`config.mk`:
```
export PLATFORM = ihp-sg13g2
export DESIGN_NAME = simon_pattern_buffer_flat
export DESIGN_NICKNAME = d
export VERILOG_FILES = /design/src/rtl/simon_pattern_buffer_if.sv /design/src/rtl/simon_pattern_buffer.sv /design/src/flat_wrapper.sv
export SDC_FILE = /design/constraint.sdc
export NUM_CORES = 1
export LEC_CHECK = 0
export BUFFER_PORTS_ARGS = -buffer_cell sg13g2_buf_2
export CAP_MARGIN = 40
export CELL_PAD_IN_SITES_DETAIL_PLACEMENT = 1
export CELL_PAD_IN_SITES_GLOBAL_PLACEMENT = 2
export CORE_MARGIN = 30
export CORE_UTILIZATION = 35
export DETAILED_ROUTE_END_ITERATION = 6
export MAX_ROUTING_LAYER = Metal4
export PLACE_DENSITY_LB_ADDON = 0.1
export SYNTH_ARGS = -nofsm -noshare
export SYNTH_HDL_FRONTEND = slang
export SYNTH_SLANG_ARGS = --single-unit
```
`constraint.sdc`:
```
create_clock -name clk -period 2.2 [get_ports clk]
set_clock_uncertainty 0.15 [all_clocks]
set_input_delay 0.22 -clock clk [delete_from_list [all_inputs] [get_ports clk]]
set_output_delay 0.22 -clock clk [all_outputs]
set_load 0.05 [all_outputs]
```
`src/rtl/simon_pattern_buffer_if.sv`:
```
// Signal bundle between the Simon controller / switch pins and the pattern buffer.
// The master drives commands and the switch pattern; the slave returns flags and LED drive.
interface simon_pattern_buffer_if #(
  parameter int unsigned WIDTH  = 4,
  parameter int unsigned ADDR_W = 6
);
  logic              level;
  logic [WIDTH-1:0]  pattern;
  logic              level_ld;
  logic              clr;
  logic              append;
  logic              cur_rst;
  logic              cur_adv;
  logic              show_input;
  logic              curr_level;
  logic              cur_eq_last;
  logic              ptrn_eq_input;
  logic              is_legal;
  logic              empty;
  logic              full;
  logic [ADDR_W:0]   length;
  logic [WIDTH-1:0]  pattern_leds;

  modport master (
    output level, pattern, level_ld, clr, append, cur_rst, cur_adv, show_input,
    input  curr_level, cur_eq_last, ptrn_eq_input, is_legal, empty, full, length, pattern_leds
  );

  modport slave (
    input  level, pattern, level_ld, clr, append, cur_rst, cur_adv, show_input,
    output curr_level, cur_eq_last, ptrn_eq_input, is_legal, empty, full, length, pattern_leds
  );
endinterface

```
`src/rtl/simon_pattern_buffer.sv`:
```
// Circular pattern store for the Simon game: appends colours, walks a playback cursor and
// produces compare/status flags. Easy level saturates when full; hard level slides the window.
module simon_pattern_buffer #(
  parameter int unsigned WIDTH  = 4,
  parameter int unsigned ADDR_W = 6
) (
  input logic                  clk,
  input logic                  rst,
  simon_pattern_buffer_if.slave bus
);

  localparam int unsigned Depth = 2 ** ADDR_W;
  localparam logic [ADDR_W:0]   CountFull = (ADDR_W + 1)'(Depth);
  localparam logic [ADDR_W:0]   CountOne  = (ADDR_W + 1)'(1);
  localparam logic [ADDR_W-1:0] PtrOne    = ADDR_W'(1);

  logic [WIDTH-1:0]  mem_q [Depth];
  logic [ADDR_W-1:0] head_q, head_d;
  logic [ADDR_W:0]   count_q, count_d;
  logic [ADDR_W-1:0] offset_q, offset_d;
  logic              level_q, level_d;
  logic              mem_we;

  logic [ADDR_W-1:0] wr_addr;
  logic [ADDR_W-1:0] cur_addr;
  logic              is_empty;
  logic              is_full;
  logic              at_last;
  logic [WIDTH-1:0]  cur_entry;

  // When full the low count bits are zero, so the write address lands on head.
  assign wr_addr  = head_q + count_q[ADDR_W-1:0];
  assign cur_addr = head_q + offset_q;
  assign is_empty = (count_q == '0);
  assign is_full  = (count_q == CountFull);
  assign at_last  = !is_empty && ({1'b0, offset_q} == (count_q - CountOne));

  always_comb begin
    head_d   = head_q;
    count_d  = count_q;
    offset_d = offset_q;
    level_d  = bus.level_ld ? bus.level : level_q;
    mem_we   = 1'b0;

    if (bus.clr) begin
      head_d   = '0;
      count_d  = '0;
      offset_d = '0;
    end else begin
      if (bus.append) begin
        if (!is_full) begin
          mem_we  = 1'b1;
          count_d = count_q + CountOne;
        end else if (level_q) begin
          // Hard level: drop the oldest entry; offset is head-relative so the cursor follows.
          mem_we = 1'b1;
          head_d = head_q + PtrOne;
        end
      end

      if (bus.cur_rst) begin
        offset_d = '0;
      end else if (bus.cur_adv) begin
        offset_d = (is_empty || at_last) ? '0 : offset_q + PtrOne;
      end
    end
  end

  always_ff @(posedge clk) begin
    if (rst) begin
      head_q   <= '0;
      count_q  <= '0;
      offset_q <= '0;
      level_q  <= 1'b0;
    end else begin
      head_q   <= head_d;
      count_q  <= count_d;
      offset_q <= offset_d;
      level_q  <= level_d;
    end
  end

  // Storage is never cleared; count gates visibility.
  always_ff @(posedge clk) begin
    if (!rst && mem_we) begin
      mem_q[wr_addr] <= bus.pattern;
    end
  end

  assign cur_entry = is_empty ? '0 : mem_q[cur_addr];

  assign bus.curr_level    = level_q;
  assign bus.cur_eq_last   = at_last;
  assign bus.ptrn_eq_input = !is_empty && (bus.pattern == cur_entry);
  assign bus.is_legal      = (bus.pattern != '0) &&
                             ((bus.pattern & (bus.pattern - WIDTH'(1))) == '0);
  assign bus.empty         = is_empty;
  assign bus.full          = is_full;
  assign bus.length        = count_q;
  assign bus.pattern_leds  = bus.show_input ? bus.pattern : cur_entry;

endmodule

```
`src/flat_wrapper.sv`:
```
// flat-port wrapper written by rule: the top's interface ports become plain ports
module simon_pattern_buffer_flat 
#(
  parameter int unsigned WIDTH  = 4,
  parameter int unsigned ADDR_W = 6
)
  (clk, rst, bus_level, bus_pattern, bus_level_ld, bus_clr, bus_append, bus_cur_rst, bus_cur_adv, bus_show_input, bus_curr_level, bus_cur_eq_last, bus_ptrn_eq_input, bus_is_legal, bus_empty, bus_full, bus_length, bus_pattern_leds);
  simon_pattern_buffer_if #(.WIDTH(WIDTH), .ADDR_W(ADDR_W)) bus_i ();
  input logic clk;
  input logic rst;
  input wire logic [$bits(bus_i.level)-1:0] bus_level;
  input wire logic [$bits(bus_i.pattern)-1:0] bus_pattern;
  input wire logic [$bits(bus_i.level_ld)-1:0] bus_level_ld;
  input wire logic [$bits(bus_i.clr)-1:0] bus_clr;
  input wire logic [$bits(bus_i.append)-1:0] bus_append;
  input wire logic [$bits(bus_i.cur_rst)-1:0] bus_cur_rst;
  input wire logic [$bits(bus_i.cur_adv)-1:0] bus_cur_adv;
  input wire logic [$bits(bus_i.show_input)-1:0] bus_show_input;
  output wire logic [$bits(bus_i.curr_level)-1:0] bus_curr_level;
  output wire logic [$bits(bus_i.cur_eq_last)-1:0] bus_cur_eq_last;
  output wire logic [$bits(bus_i.ptrn_eq_input)-1:0] bus_ptrn_eq_input;
  output wire logic [$bits(bus_i.is_legal)-1:0] bus_is_legal;
  output wire logic [$bits(bus_i.empty)-1:0] bus_empty;
  output wire logic [$bits(bus_i.full)-1:0] bus_full;
  output wire logic [$bits(bus_i.length)-1:0] bus_length;
  output wire logic [$bits(bus_i.pattern_leds)-1:0] bus_pattern_leds;
  assign bus_i.level = bus_level;
  assign bus_i.pattern = bus_pattern;
  assign bus_i.level_ld = bus_level_ld;
  assign bus_i.clr = bus_clr;
  assign bus_i.append = bus_append;
  assign bus_i.cur_rst = bus_cur_rst;
  assign bus_i.cur_adv = bus_cur_adv;
  assign bus_i.show_input = bus_show_input;
  assign bus_curr_level = bus_i.curr_level;
  assign bus_cur_eq_last = bus_i.cur_eq_last;
  assign bus_ptrn_eq_input = bus_i.ptrn_eq_input;
  assign bus_is_legal = bus_i.is_legal;
  assign bus_empty = bus_i.empty;
  assign bus_full = bus_i.full;
  assign bus_length = bus_i.length;
  assign bus_pattern_leds = bus_i.pattern_leds;
  simon_pattern_buffer #(.WIDTH(WIDTH), .ADDR_W(ADDR_W)) u_core (.clk(clk), .rst(rst), .bus(bus_i));
endmodule
```
* After elaboration in Yosys (flattened, before gate mapping)
Memories as Yosys holds them, arrays and structs flattened.
Index checks and enable logic that the tools add are counted.
** Storage, ports and cells
- Memories :: 1
- Word-level logic and storage cells :: 40
- Bits of input ports :: 13
- Register bits after elaboration :: 20
- Memory bits (writable) :: 256
** Memory list
- u_core.mem_q :: depth 64, width 4, rd ports 1, clocked after Yosys merged registers in 0, write ports 1, RTL line simon_pattern_buffer.sv:17 : logic [WIDTH-1:0] mem_q [Depth];
** Cells by class
- Equal/unequal tests :: 3
- Bitwise gates (word level) :: 2
- Muxes and demuxes :: 9
- Reduce and logical (&&, ||, !) cells :: 14
- $add $sub $neg :: 7
** Operators with widths (count)
- adder 6 x 1 -> 6 bit, second input constant :: 2
- adder 6 bit :: 2
- two-way mux 4 bit :: 2
- adder 7 x 1 -> 7 bit, second input constant :: 1
- == test 6 x 7 -> 1 bit :: 1
- == test 7 bit, second input constant :: 1
- zero test 7 bit :: 1
- subtractor 7 x 1 -> 7 bit, second input constant :: 1
- two-way mux 1 bit :: 6
- two-way mux 6 bit :: 1
- bitwise AND 4 bit :: 1
- == test 4 bit :: 1
- logical AND 1 bit :: 4
- zero test 4 bit :: 1
- nonzero test 4 bit :: 1
- subtractor 4 x 1 -> 4 bit, second input constant :: 1
- AND reduction 3 bit :: 1
- OR reduction 3 bit :: 1
- zero test 1 bit :: 2
- AND reduction 2 bit :: 1
- OR reduction 2 bit :: 1
- logical OR 1 bit :: 1
- NOT 1 bit :: 1

* Logic depth before layout (Yosys ltp)
Gate-level depths: netlist of the first run.
- Depth after elaboration :: 7
- Mapped depth :: 15
- Depth with buffers taken out :: 11

* Least setup slack after synthesis of the first run
Ideal clock, no wire load.
- Kind :: register to output
- Start :: reg u_core.head_q[0]
- End :: out bus_ptrn_eq_input
- Path buffers :: 4
- Data required time :: 1.830 ns
- Arrival time :: 2.065 ns
- Stages on the path, launching flop included :: 12
- Path slack :: -0.235 ns
- Path through :: dfrbpq_1 buf_16 xor2_1 buf_2 buf_4 buf_4 mux4_1 mux4_1 xor2_1 nand3_1 nand4_1 nor4_2
** On the way
- Word-level cells in the longest chain between the ends :: 5
** RTL lines
- start: declaration :: RTL line simon_pattern_buffer.sv:18 : logic [ADDR_W-1:0] head_q, head_d;
- start signal: assignment :: RTL line simon_pattern_buffer.sv:71 : head_q <= '0;
- start signal: assignment :: RTL line simon_pattern_buffer.sv:76 : head_q <= head_d;
- adder 6 bit :: RTL line simon_pattern_buffer.sv:33 : assign cur_addr = head_q + offset_q;
- memory read (64 x 4 bit)
- two-way mux 4 bit :: RTL line simon_pattern_buffer.sv:90 : assign cur_entry = is_empty ? '0 : mem_q[cur_addr];
- == test 4 bit :: RTL line simon_pattern_buffer.sv:94 : assign bus.ptrn_eq_input = !is_empty && (bus.pattern == cur_entry);
- logical AND 1 bit :: RTL line simon_pattern_buffer.sv:94
- end: declaration :: RTL line flat_wrapper.sv:21 : output wire logic [$bits(bus_i.ptrn_eq_input)-1:0] bus_ptrn_eq_input;
No other way between the ends.

* Final worst setup path of the first run
Same ends and word-level chain as after synthesis.

==> results.toml, run 1 <==
[yosys]
syn_inst = 1110
ys_seq_elements = 276
synth_most_common_cell = "dfrbpq_1"
synth_commonest_cells = "276 x dfrbpq_1, 268 x mux2_1, 76 x mux4_1, 68 x nor2_1, 55 x buf_1"
synth_flop_cell = "dfrbpq_1"
yosys_warnings = 1
yosys-top-cells-area = "dfrbpq_1 52%, mux2_1 19%, mux4_1 11%, nor2_1 1.9%, buf_1 1.5%"
synth_largest_area_cell = "dfrbpq_1"
synthDistinctLibCells = 36
yosysTopAreaCellShare = 0.518
synthesis.area_sq_um = 26100
ys_seq_area_frac = 0.518
syn_area_per_cell_sq_um = 23.5

[routing]
drt_iter0_drc = 295
ant_nets = 0
firstDrtPassIters = 4
avgRoutedWirePerCell_um = 35.7
drt-total-wl_mm = 55.7
vias = 9146
vias_per_cell = 5.87
drc = 0

[power]
p_total_uw = 11800
power.leakage_uw = 2.74
ir_drop_v = 0.00524
power_density_nw_per_um2 = 370

[placement]
dp_cells = 1485
gp_congestion = 0.583
numPortBuffers = 29
dp_hpwl_mm = 41.9

[clocking]
cts_tree = "done"
htree_levels = 3
ctsRootBufferMaster = "buf_8"
cts.sinks = 276
clk_path_buf_depth = 3
cts_buffers = 44
clk_pin_slew_worst_paths_ps = 30
insertion_delay_ps = 330

[final_layout]
antenna_cells = 0
drive_above_1_share = 0.147
final_nets = 1568
nFillCells = 4722
area_growth_pct = 22.1
final_cells = 1559

[critical_path]
crit_path_start_kind = "flip-flop"
cp_data_arrival_time_ps = 2350
worst-path-buf-inv = 3
critical_path_class = "flip-flop to output port"
cp_top_family = "simple AND/OR/NAND/NOR gates"
crit_slowest_cell = "nor4_2"
critPathMaxStageDelay_ps = 260
crit_path_end_kind = "output port"
crit_chain = "a22oi_1, buf_2, or3_2, and2_2, o21ai_1, nand2_2, buf_8, mux4_1, a22oi_1, nand2b_1, nand4_1, nor4_2, buf_8"
critPathRequiredTime_ps = 1830
crit_fanout = 7

[run_status]
outcome = "finished, violations left"
violations = "setup timing"

[global_routing]
grt-ovfl-total = 0
grt_start_max_net_pins = 9
grt_pass1_wl_mm = 82.5
antenna_found_initial = 0
grt_pass1_vias = 10499
grtUsageTotal = 0.0906

[floorplanning]
fp.dieH_um = 333
tapCellCount = 0
rows = 72
start_util = 0.352
io_pins = 30
die-area_sq_um = 111000
coreArea_sq_um = 74200
die_w_um = 333

[timing]
tightestPinTransition_ps = 374
fin_tns_setup_ps = -2640
setup_viol = 51
drv_fanout = 0
hold_violations = 0
fmax_mhz = 367
post-route-period-util = 1.24
maxSlewHeadroom = 0.851
period_minus_slack_ps = 2720
setup_ws_ps = -521
rsz0062_at_grt = "yes"
slew_viol_final = 0

[min_path]
hp-class = "primary input to flip-flop"

[job]
cap_viol_max_count = 0
-- placed cells by master, fill, tap and decap left out, types with 6 or more instances in the layout --
cell type      netlist  layout
nor2_1              68      58
and2_1               9       9
xor2_1              20      20
dlygate4sd3_1        0       6
nor2b_1              7       6
buf_2               29      40
a21oi_1             23      23
nand2_1             27      26
nand2b_1            13      13
tiehi                1     276
mux4_1              76      76
buf_16               3      48
buf_4               14      21
o21ai_1             16      16
or2_1               22      22
xnor2_1             21      21
a22oi_1             15      15
nand3b_1             7       7
buf_8               10      47
inv_1               38      37
nor3_1               9       7
nand3_1             22      22
dfrbpq_1           276     271
buf_1               55     122
mux2_1             268     267
nor2_2              33      43
-- layer usage --
layer / routed length [um] / vias to the layer above / share of wire / GRT usage
Metal1: - / 4837 / - / -
Metal2: 29000 / 4264 / 0.52 / 0.153
Metal3: 26100 / 45 / 0.47 / 0.113
Metal4: 577 / 0 / 0.010 / 0
Metal5: 0 / - / 0 / -
-- area by class of cell --
class                      instances  area [sq um]  share of cell area
inverter                          39           216             0.00677
clock inverter                     1          10.9            0.000341
multi-input combinational        683         11200               0.351
sequential                       276         13500               0.424
tie                              276          2000              0.0628
timing repair buffer             235          2910              0.0913
clock buffer                      49          2030              0.0636
-- metrics by stage --
stage | cell area [sq um] | hold slack (ps) | setup WS, ps | util
floorplan | 28200 | 123 | -60.2 | -
global placement | 29300 | 158 | -219 | 0.395
detailed placement | 29300 | 159 | -464 | 0.395
CTS | 31600 | 129 | -558 | 0.427
global route | 31900 | 137 | -731 | 0.430
finish | 31900 | 148 | -521 | 0.430
-- power by group --
group | switching (uW) | internal (uW) | total (uW)
logic | 225 | 171 | 396
clock network | 1580 | 2940 | 4520
registers | 16.3 | 6850 | 6870
total | 1820 | 9960 | 11800
-- final timing paths --
| check | start | endpoint | slack, ps | depth (start not counted) |
|---|---|---|---|---|
| hold / removal | bus_pattern[2] | u_core.mem_q[4][2]$_DFFE_PP_ | 150 | 3 |
| setup / recovery | u_core.head_q[0]$_SDFFE_PP0P_ | bus_ptrn_eq_input | -520 | 13 |
| hold reg to reg | u_core.mem_q[4][2]$_DFFE_PP_ | u_core.mem_q[4][2]$_DFFE_PP_ | 170 | 1 |
| setup reg to reg | u_core.head_q[0]$_SDFFE_PP0P_ | u_core.mem_q[5][0]$_DFFE_PP_ | -40 | 13 |
-- registers in the layout (all words and copies together), names as in the netlist --
| signal | cells |
|---|---|
| u_core.bus.curr_level | 1 |
| u_core.bus.length | 7 |
| u_core.head_q | 6 |
| u_core.mem_q | 256 |
| u_core.offset_q | 6 |
-- cells by family after synthesis --
family | after synthesis | synth area share
buffers and inverters | 150 | 0.0556
muxes | 346 | 0.299
xor gates and xnor gates | 41 | 0.0228
other | 1 | 0.000278
and+or+nand+nor | 237 | 0.0825
AOI/OAI and AO/OA | 59 | 0.0222
DFF | 276 | 0.518
-- repair_timing --
action / CTS / global route
setup endpoints to repair: 129 / 188
setup buffers: 5 / 15
gates resized for setup: 30 / 15
pin swaps: 11 / 9
endpoints found under the hold margin: 10 / 0
hold buffers: 6 / 0
-- worst min-delay path: stages --
cell and delay, ps:
buf_2 90, buf_1 140, mux2_1 130
Note: power is estimated with default switching activity, not from simulation.
==> run 2, diff against run 1 <==
--- a/config.mk
+++ b/config.mk
@@ -14,6 +14,7 @@
 export DETAILED_ROUTE_END_ITERATION = 6
 export MAX_ROUTING_LAYER = Metal4
 export PLACE_DENSITY_LB_ADDON = 0.1
+export RECOVER_POWER = 100
 export SYNTH_ARGS = -nofsm -noshare
 export SYNTH_HDL_FRONTEND = slang
 export SYNTH_SLANG_ARGS = --single-unit
==> run 2 against run 1 <==
Effect of this change:
- the flow still finishes with violations (setup timing)
- power about the same
- global-route usage unchanged
- sequential power about the same
- first-iteration DRC count increased by 4.4%
- sequential cell count unchanged
- critical endpoint unchanged
- largest power group unchanged
==> results.toml, run 2 (synthesized netlist as in run 1, its figures left out) <==
[run_status]
outcome = "finished, violations left"
violations = "setup timing"

[routing]
avgRoutedWirePerCell_um = 35.7
vias = 9139
wl_metal3_mm = 26.0
drc = 0
ant_nets = 0
firstDrtPassIters = 4
drt-total-wl_mm = 55.7
wl_metal2_mm = 29.1
vias_per_cell = 5.86
drt_iter0_drc = 308
wl_metal4_um = 565

[timing]
slew_viol_final = 0
rsz0062_at_grt = "yes"
setup_ws_ps = -521
drv_fanout = 0
tightestPinTransition_ps = 360
fin_tns_setup_ps = -2590
post-route-period-util = 1.24
hold_violations = 0
fmax_mhz = 368
maxSlewHeadroom = 0.857
setup_viol = 51
hold_slack_ps = 148
period_minus_slack_ps = 2720

[floorplanning]
die-area_sq_um = 111000
die_w_um = 333
io_pins = 30
coreArea_sq_um = 74200
start_util = 0.352
fp.dieH_um = 333
tapCellCount = 0
rows = 72

[power]
p_total_uw = 11800
ir_drop_v = 0.00524
power_density_nw_per_um2 = 370
power.leakage_uw = 2.74

[global_routing]
antenna_found_initial = 0
grt-busiest-layer = "Metal2"
grt_use_metal4 = 0
grt-ovfl-total = 0
grtUsagemetal3 = 0.113
grt_pass1_wl_mm = 82.5
grtUsageTotal = 0.0906
grt_start_max_net_pins = 9
grt.metal2_usage = 0.153
grt_pass1_vias = 10499

[critical_path]
cp_data_arrival_time_ps = 2350
critical_path_class = "flip-flop to output port"
r2r_setup_slack_ps = -40
critPathRequiredTime_ps = 1830
crit_fanout = 7
crit_path_end_kind = "output port"
crit_path_start_kind = "flip-flop"

[final_layout]
fin_area_sq_um = 31900
final_nets = 1568
antenna_cells = 0
drive_above_1_share = 0.140
final_util = 0.429
largest_register = "u_core.mem_q"
final_common_cell = "tiehi"
mostFrequentLayoutCells = "276 x tiehi, 271 x dfrbpq_1, 267 x mux2_1"
area_growth_pct = 22.0
largest_register_ffs = 256

[clocking]
clk_path_buf_depth = 3
insertion_delay_ps = 330
cts.sinks = 276
cts_buffers = 44
cts_tree = "done"
ctsRootBufferMaster = "buf_8"
clk_pin_slew_worst_paths_ps = 30
htree_levels = 3

[min_path]
hp-class = "primary input to flip-flop"

[job]
cap_viol_max_count = 0

[placement]
dp_hpwl_mm = 41.9
numPortBuffers = 29
gp_congestion = 0.583
postPlaceCellArea_sq_um = 29300
run 2: cell count changes in the layout (fill, tap and decap cells not counted):
cell    delta
nor3_1     +1
inv_2      -1
inv_1      +1
nor3_2     -1
buf_1      +9
buf_2      -9
run 2: area by class of cell:
class | instances | area, sq um
flip-flops and latches | 276 | 13500
tie cells | 276 | 2000
inverters | 39 | 214
clock buffers | 49 | 2030
clock inverters | 1 | 10.9
fillers | 4724 | 42300
repair buffers | 235 | 2890
multi-input cells | 683 | 11200
run 2: routing by layer:
metal | part of all wire | up-vias
Metal3 | 0.47 | 45
Metal4 | 0.010 | 0
Metal5 | 0 | -
Metal1 | - | 4838
Metal2 | 0.52 | 4256
run 2: timing repair:
| action | 4_1_cts | 5_1_grt |
|---|---|---|
| endpoints found under the hold margin | 10 | 0 |
| setup buffers | 5 | 15 |
| gates resized for setup | 30 | 15 |
| pin swaps | 11 | 9 |
| hold buffers | 6 | 0 |
| setup endpoints to repair | 129 | 188 |
run 2: path summary, 6_finish.rpt:
check,from,end,cells after the start
setup / recovery,u_core.head_q[0]$_SDFFE_PP0P_,bus_ptrn_eq_input,13
hold / removal,bus_pattern[2],u_core.mem_q[4][2]$_DFFE_PP_,3
setup reg to reg,u_core.head_q[0]$_SDFFE_PP0P_,u_core.mem_q[5][0]$_DFFE_PP_,13
hold reg to reg,u_core.mem_q[4][2]$_DFFE_PP_,u_core.mem_q[4][2]$_DFFE_PP_,1
run 2: metrics by stage:
step,std cells,setup slack (ps)
finish,1559,-521
global route,1559,-731
CTS,1546,-558
detailed placement,1485,-464
global placement,1484,-219
floorplan,1385,-60.2
run 2: worst max-delay path, stage by stage (launching register included):
cell      delay, ps
dfrbpq_2        200
a22oi_1         100
buf_2           100
or3_2           180
and2_2          100
o21ai_1         130
nand2_2         130
buf_8           120
mux4_1          180
a22oi_1         120
nand2b_1        100
nand4_1         140
nor4_2          260
buf_8           150
run 2: report_power, final:
part / switching, uW / internal, uW
Combinational: 224 / 170
Sequential: 16.3 / 6850
Clock: 1580 / 2940
Total: 1820 / 9960
==> run 3, diff against run 2 <==
--- a/config.mk
+++ b/config.mk
@@ -11,6 +11,7 @@
 export CELL_PAD_IN_SITES_GLOBAL_PLACEMENT = 2
 export CORE_MARGIN = 30
 export CORE_UTILIZATION = 35
+export CTS_BUF_LIST = sg13g2_buf_4
 export DETAILED_ROUTE_END_ITERATION = 6
 export MAX_ROUTING_LAYER = Metal4
 export PLACE_DENSITY_LB_ADDON = 0.1
==> run 3 against run 2 <==
Effect of this change:
- the run still ends with setup timing unresolved
- highest routed layer unchanged
- largest power group unchanged
- largest cell class unchanged
- wire length rose by 0.13%
- first-iteration DRC count fell by 18%
- die area did not move
- clock power fell by 46%
- register-to-register slack barely moved
- global-route usage barely moved
==> results.toml, run 3 (synthesized netlist as in run 1, its figures left out) <==
[run_status]
outcome = "finished, violations left"
violations = "setup timing"

[critical_path]
worst-path-buf-inv = 3
cp_top_family = "simple AND/OR/NAND/NOR gates"
critPathRequiredTime_ps = 1830
cp.depth = 13
crit_chain = "a22oi_1, buf_2, or3_2, and2_2, o21ai_1, nand2_2, buf_8, mux4_1, a22oi_1, nand2b_1, nand4_1, nor4_2, buf_8"
crit_path_end_kind = "output port"
crit_path_start = "u_core.offset_q[0]$_SDFFE_PP0P_"
crit_path_start_kind = "flip-flop"
crit_fanout = 7
reg2reg_to = "u_core.mem_q[0][3]$_DFFE_PP_"
critical_path_class = "flip-flop to output port"
critPathMaxStageDelay_ps = 240
r2r_start = "u_core.head_q[0]$_SDFFE_PP0P_"
cp_data_arrival_time_ps = 2460
crit_slowest_cell = "nor4_2"
r2r_setup_slack_ps = -40
r2r_cells = 13
critical_path.endpoint = "bus_ptrn_eq_input"

[min_path]
hp-class = "primary input to flip-flop"

[routing]
wl_metal3_mm = 26.1
vias = 9174
vias_per_cell = 5.73
wl_metal4_um = 388
drt_iter0_drc = 254
firstDrtPassIters = 6
drc = 0
drt-total-wl_mm = 55.8
avgRoutedWirePerCell_um = 34.8
ant_nets = 0
wl_metal2_mm = 29.3

[timing]
rsz0062_at_grt = "yes"
post-route-period-util = 1.28
fmax_mhz = 354
drv_fanout = 0
hold_slack_ps = 29.8
period_minus_slack_ps = 2830
slew_viol_final = 0
tightestPinTransition_ps = 366
hold_violations = 0
setup_ws_ps = -627
maxSlewHeadroom = 0.854
setup_viol = 50

[final_layout]
seqCellArea_sq_um = 13500
area_growth_pct = 18.2
drive_above_1_share = 0.152
largest_register = "u_core.mem_q"
multi_input_comb_area_sq_um = 11200
nFillCells = 4840
final_nets = 1579
antenna_cells = 0
largest_register_ffs = 256
mostFrequentLayoutCells = "276 x tiehi, 269 x dfrbpq_1, 267 x mux2_1"
final_common_cell = "tiehi"
final_cells = 1601

[placement]
numPortBuffers = 29
pre_cts_slack_ps = -464
gp_congestion = 0.583
dp_cells = 1485
dp_hpwl_mm = 41.9

[clocking]
cts.sinks = 276
clk_path_buf_depth = 3
insertion_delay_ps = 440
clk_pin_slew_worst_paths_ps = 50
cts_tree = "done"
cts_buffers = 61
ctsRootBufferMaster = "buf_4"
htree_levels = 3

[job]
cap_viol_max_count = 0

[floorplanning]
fp.dieH_um = 333
die-area_sq_um = 111000
die_w_um = 333
tapCellCount = 0
coreArea_sq_um = 74200
io_pins = 30
start_util = 0.352
rows = 72

[power]
power.leakage_uw = 2.75
power_density_nw_per_um2 = 314
p_total_uw = 9680
ir_drop_v = 0.00372

[global_routing]
grt_pass1_vias = 10603
grtUsageTotal = 0.0909
grt_pass1_wl_mm = 82.9
grt_start_max_net_pins = 9
antenna_found_initial = 0
grt-ovfl-total = 0
run 3: cell type report:
type / count / share of cell area
Timing Repair Buffer: 229 / 0.0902
Inverter: 39 / 0.00717
Tie cell: 276 / 0.0649
Clock inverter: 33 / 0.00641
Clock buffer: 65 / 0.0306
Sequential cell: 276 / 0.438
Multi-Input combinational cell: 683 / 0.362
run 3: per-stage QoR:
step	cell area (sq um)	utilization	TNS (ps)
floorplan	28200	-	-60.2
global placement	29300	0.395	-3030
detailed placement	29300	0.395	-6340
CTS	30800	0.415	-5040
global route	30900	0.416	-20520
finish	30900	0.416	-3290
run 3: worst min-delay path by stage:
stage | from | endpoint | slack, ps | depth (start not counted)
CTS | bus_pattern[2] | u_core.mem_q[4][2]$_DFFE_PP_ | 20 | 3
global route | bus_pattern[2] | u_core.mem_q[5][2]$_DFFE_PP_ | 6 | 3
floorplan | rst | u_core.bus.curr_level$_SDFFE_PP0P_ | 120 | 1
detailed placement | u_core.mem_q[39][3]$_DFFE_PP_ | u_core.mem_q[39][3]$_DFFE_PP_ | 160 | 1
finish | bus_pattern[2] | u_core.mem_q[4][2]$_DFFE_PP_ | 30 | 3
global placement | u_core.mem_q[18][1]$_DFFE_PP_ | u_core.mem_q[18][1]$_DFFE_PP_ | 160 | 1
run 3: power breakdown:
group,internal [uW],switching [uW]
sequential,6820,15.7
clock,1140,1320
combinational,168,224
total,8120,1560
run 3: repair_timing:
item	in CTS	in global routing
hold endpoints to repair	14	0
setup buffers	5	8
pin swaps	13	9
resized for setup	33	15
setup endpoints to repair	137	194
hold buffers	7	0
run 3: per-layer routing:
| metal | up-vias | share of wire | global-route usage |
|---|---|---|---|
| Metal1 | 4887 | - | - |
| Metal2 | 4249 | 0.53 | 0.154 |
| Metal5 | - | 0 | - |
| Metal4 | 0 | 0.0070 | 0 |
| Metal3 | 38 | 0.47 | 0.113 |
run 3: worst register-to-register path, stage by stage (launching register included):
cell      delay (ps)
dfrbpq_2         210
buf_1            170
nand2_2           90
a21o_1           120
o21ai_1          130
buf_8            120
and2_1           140
mux2_1           170
nand2_1           70
a22oi_1          130
a22oi_1          100
buf_4            150
nor2_2           160
mux2_1           200
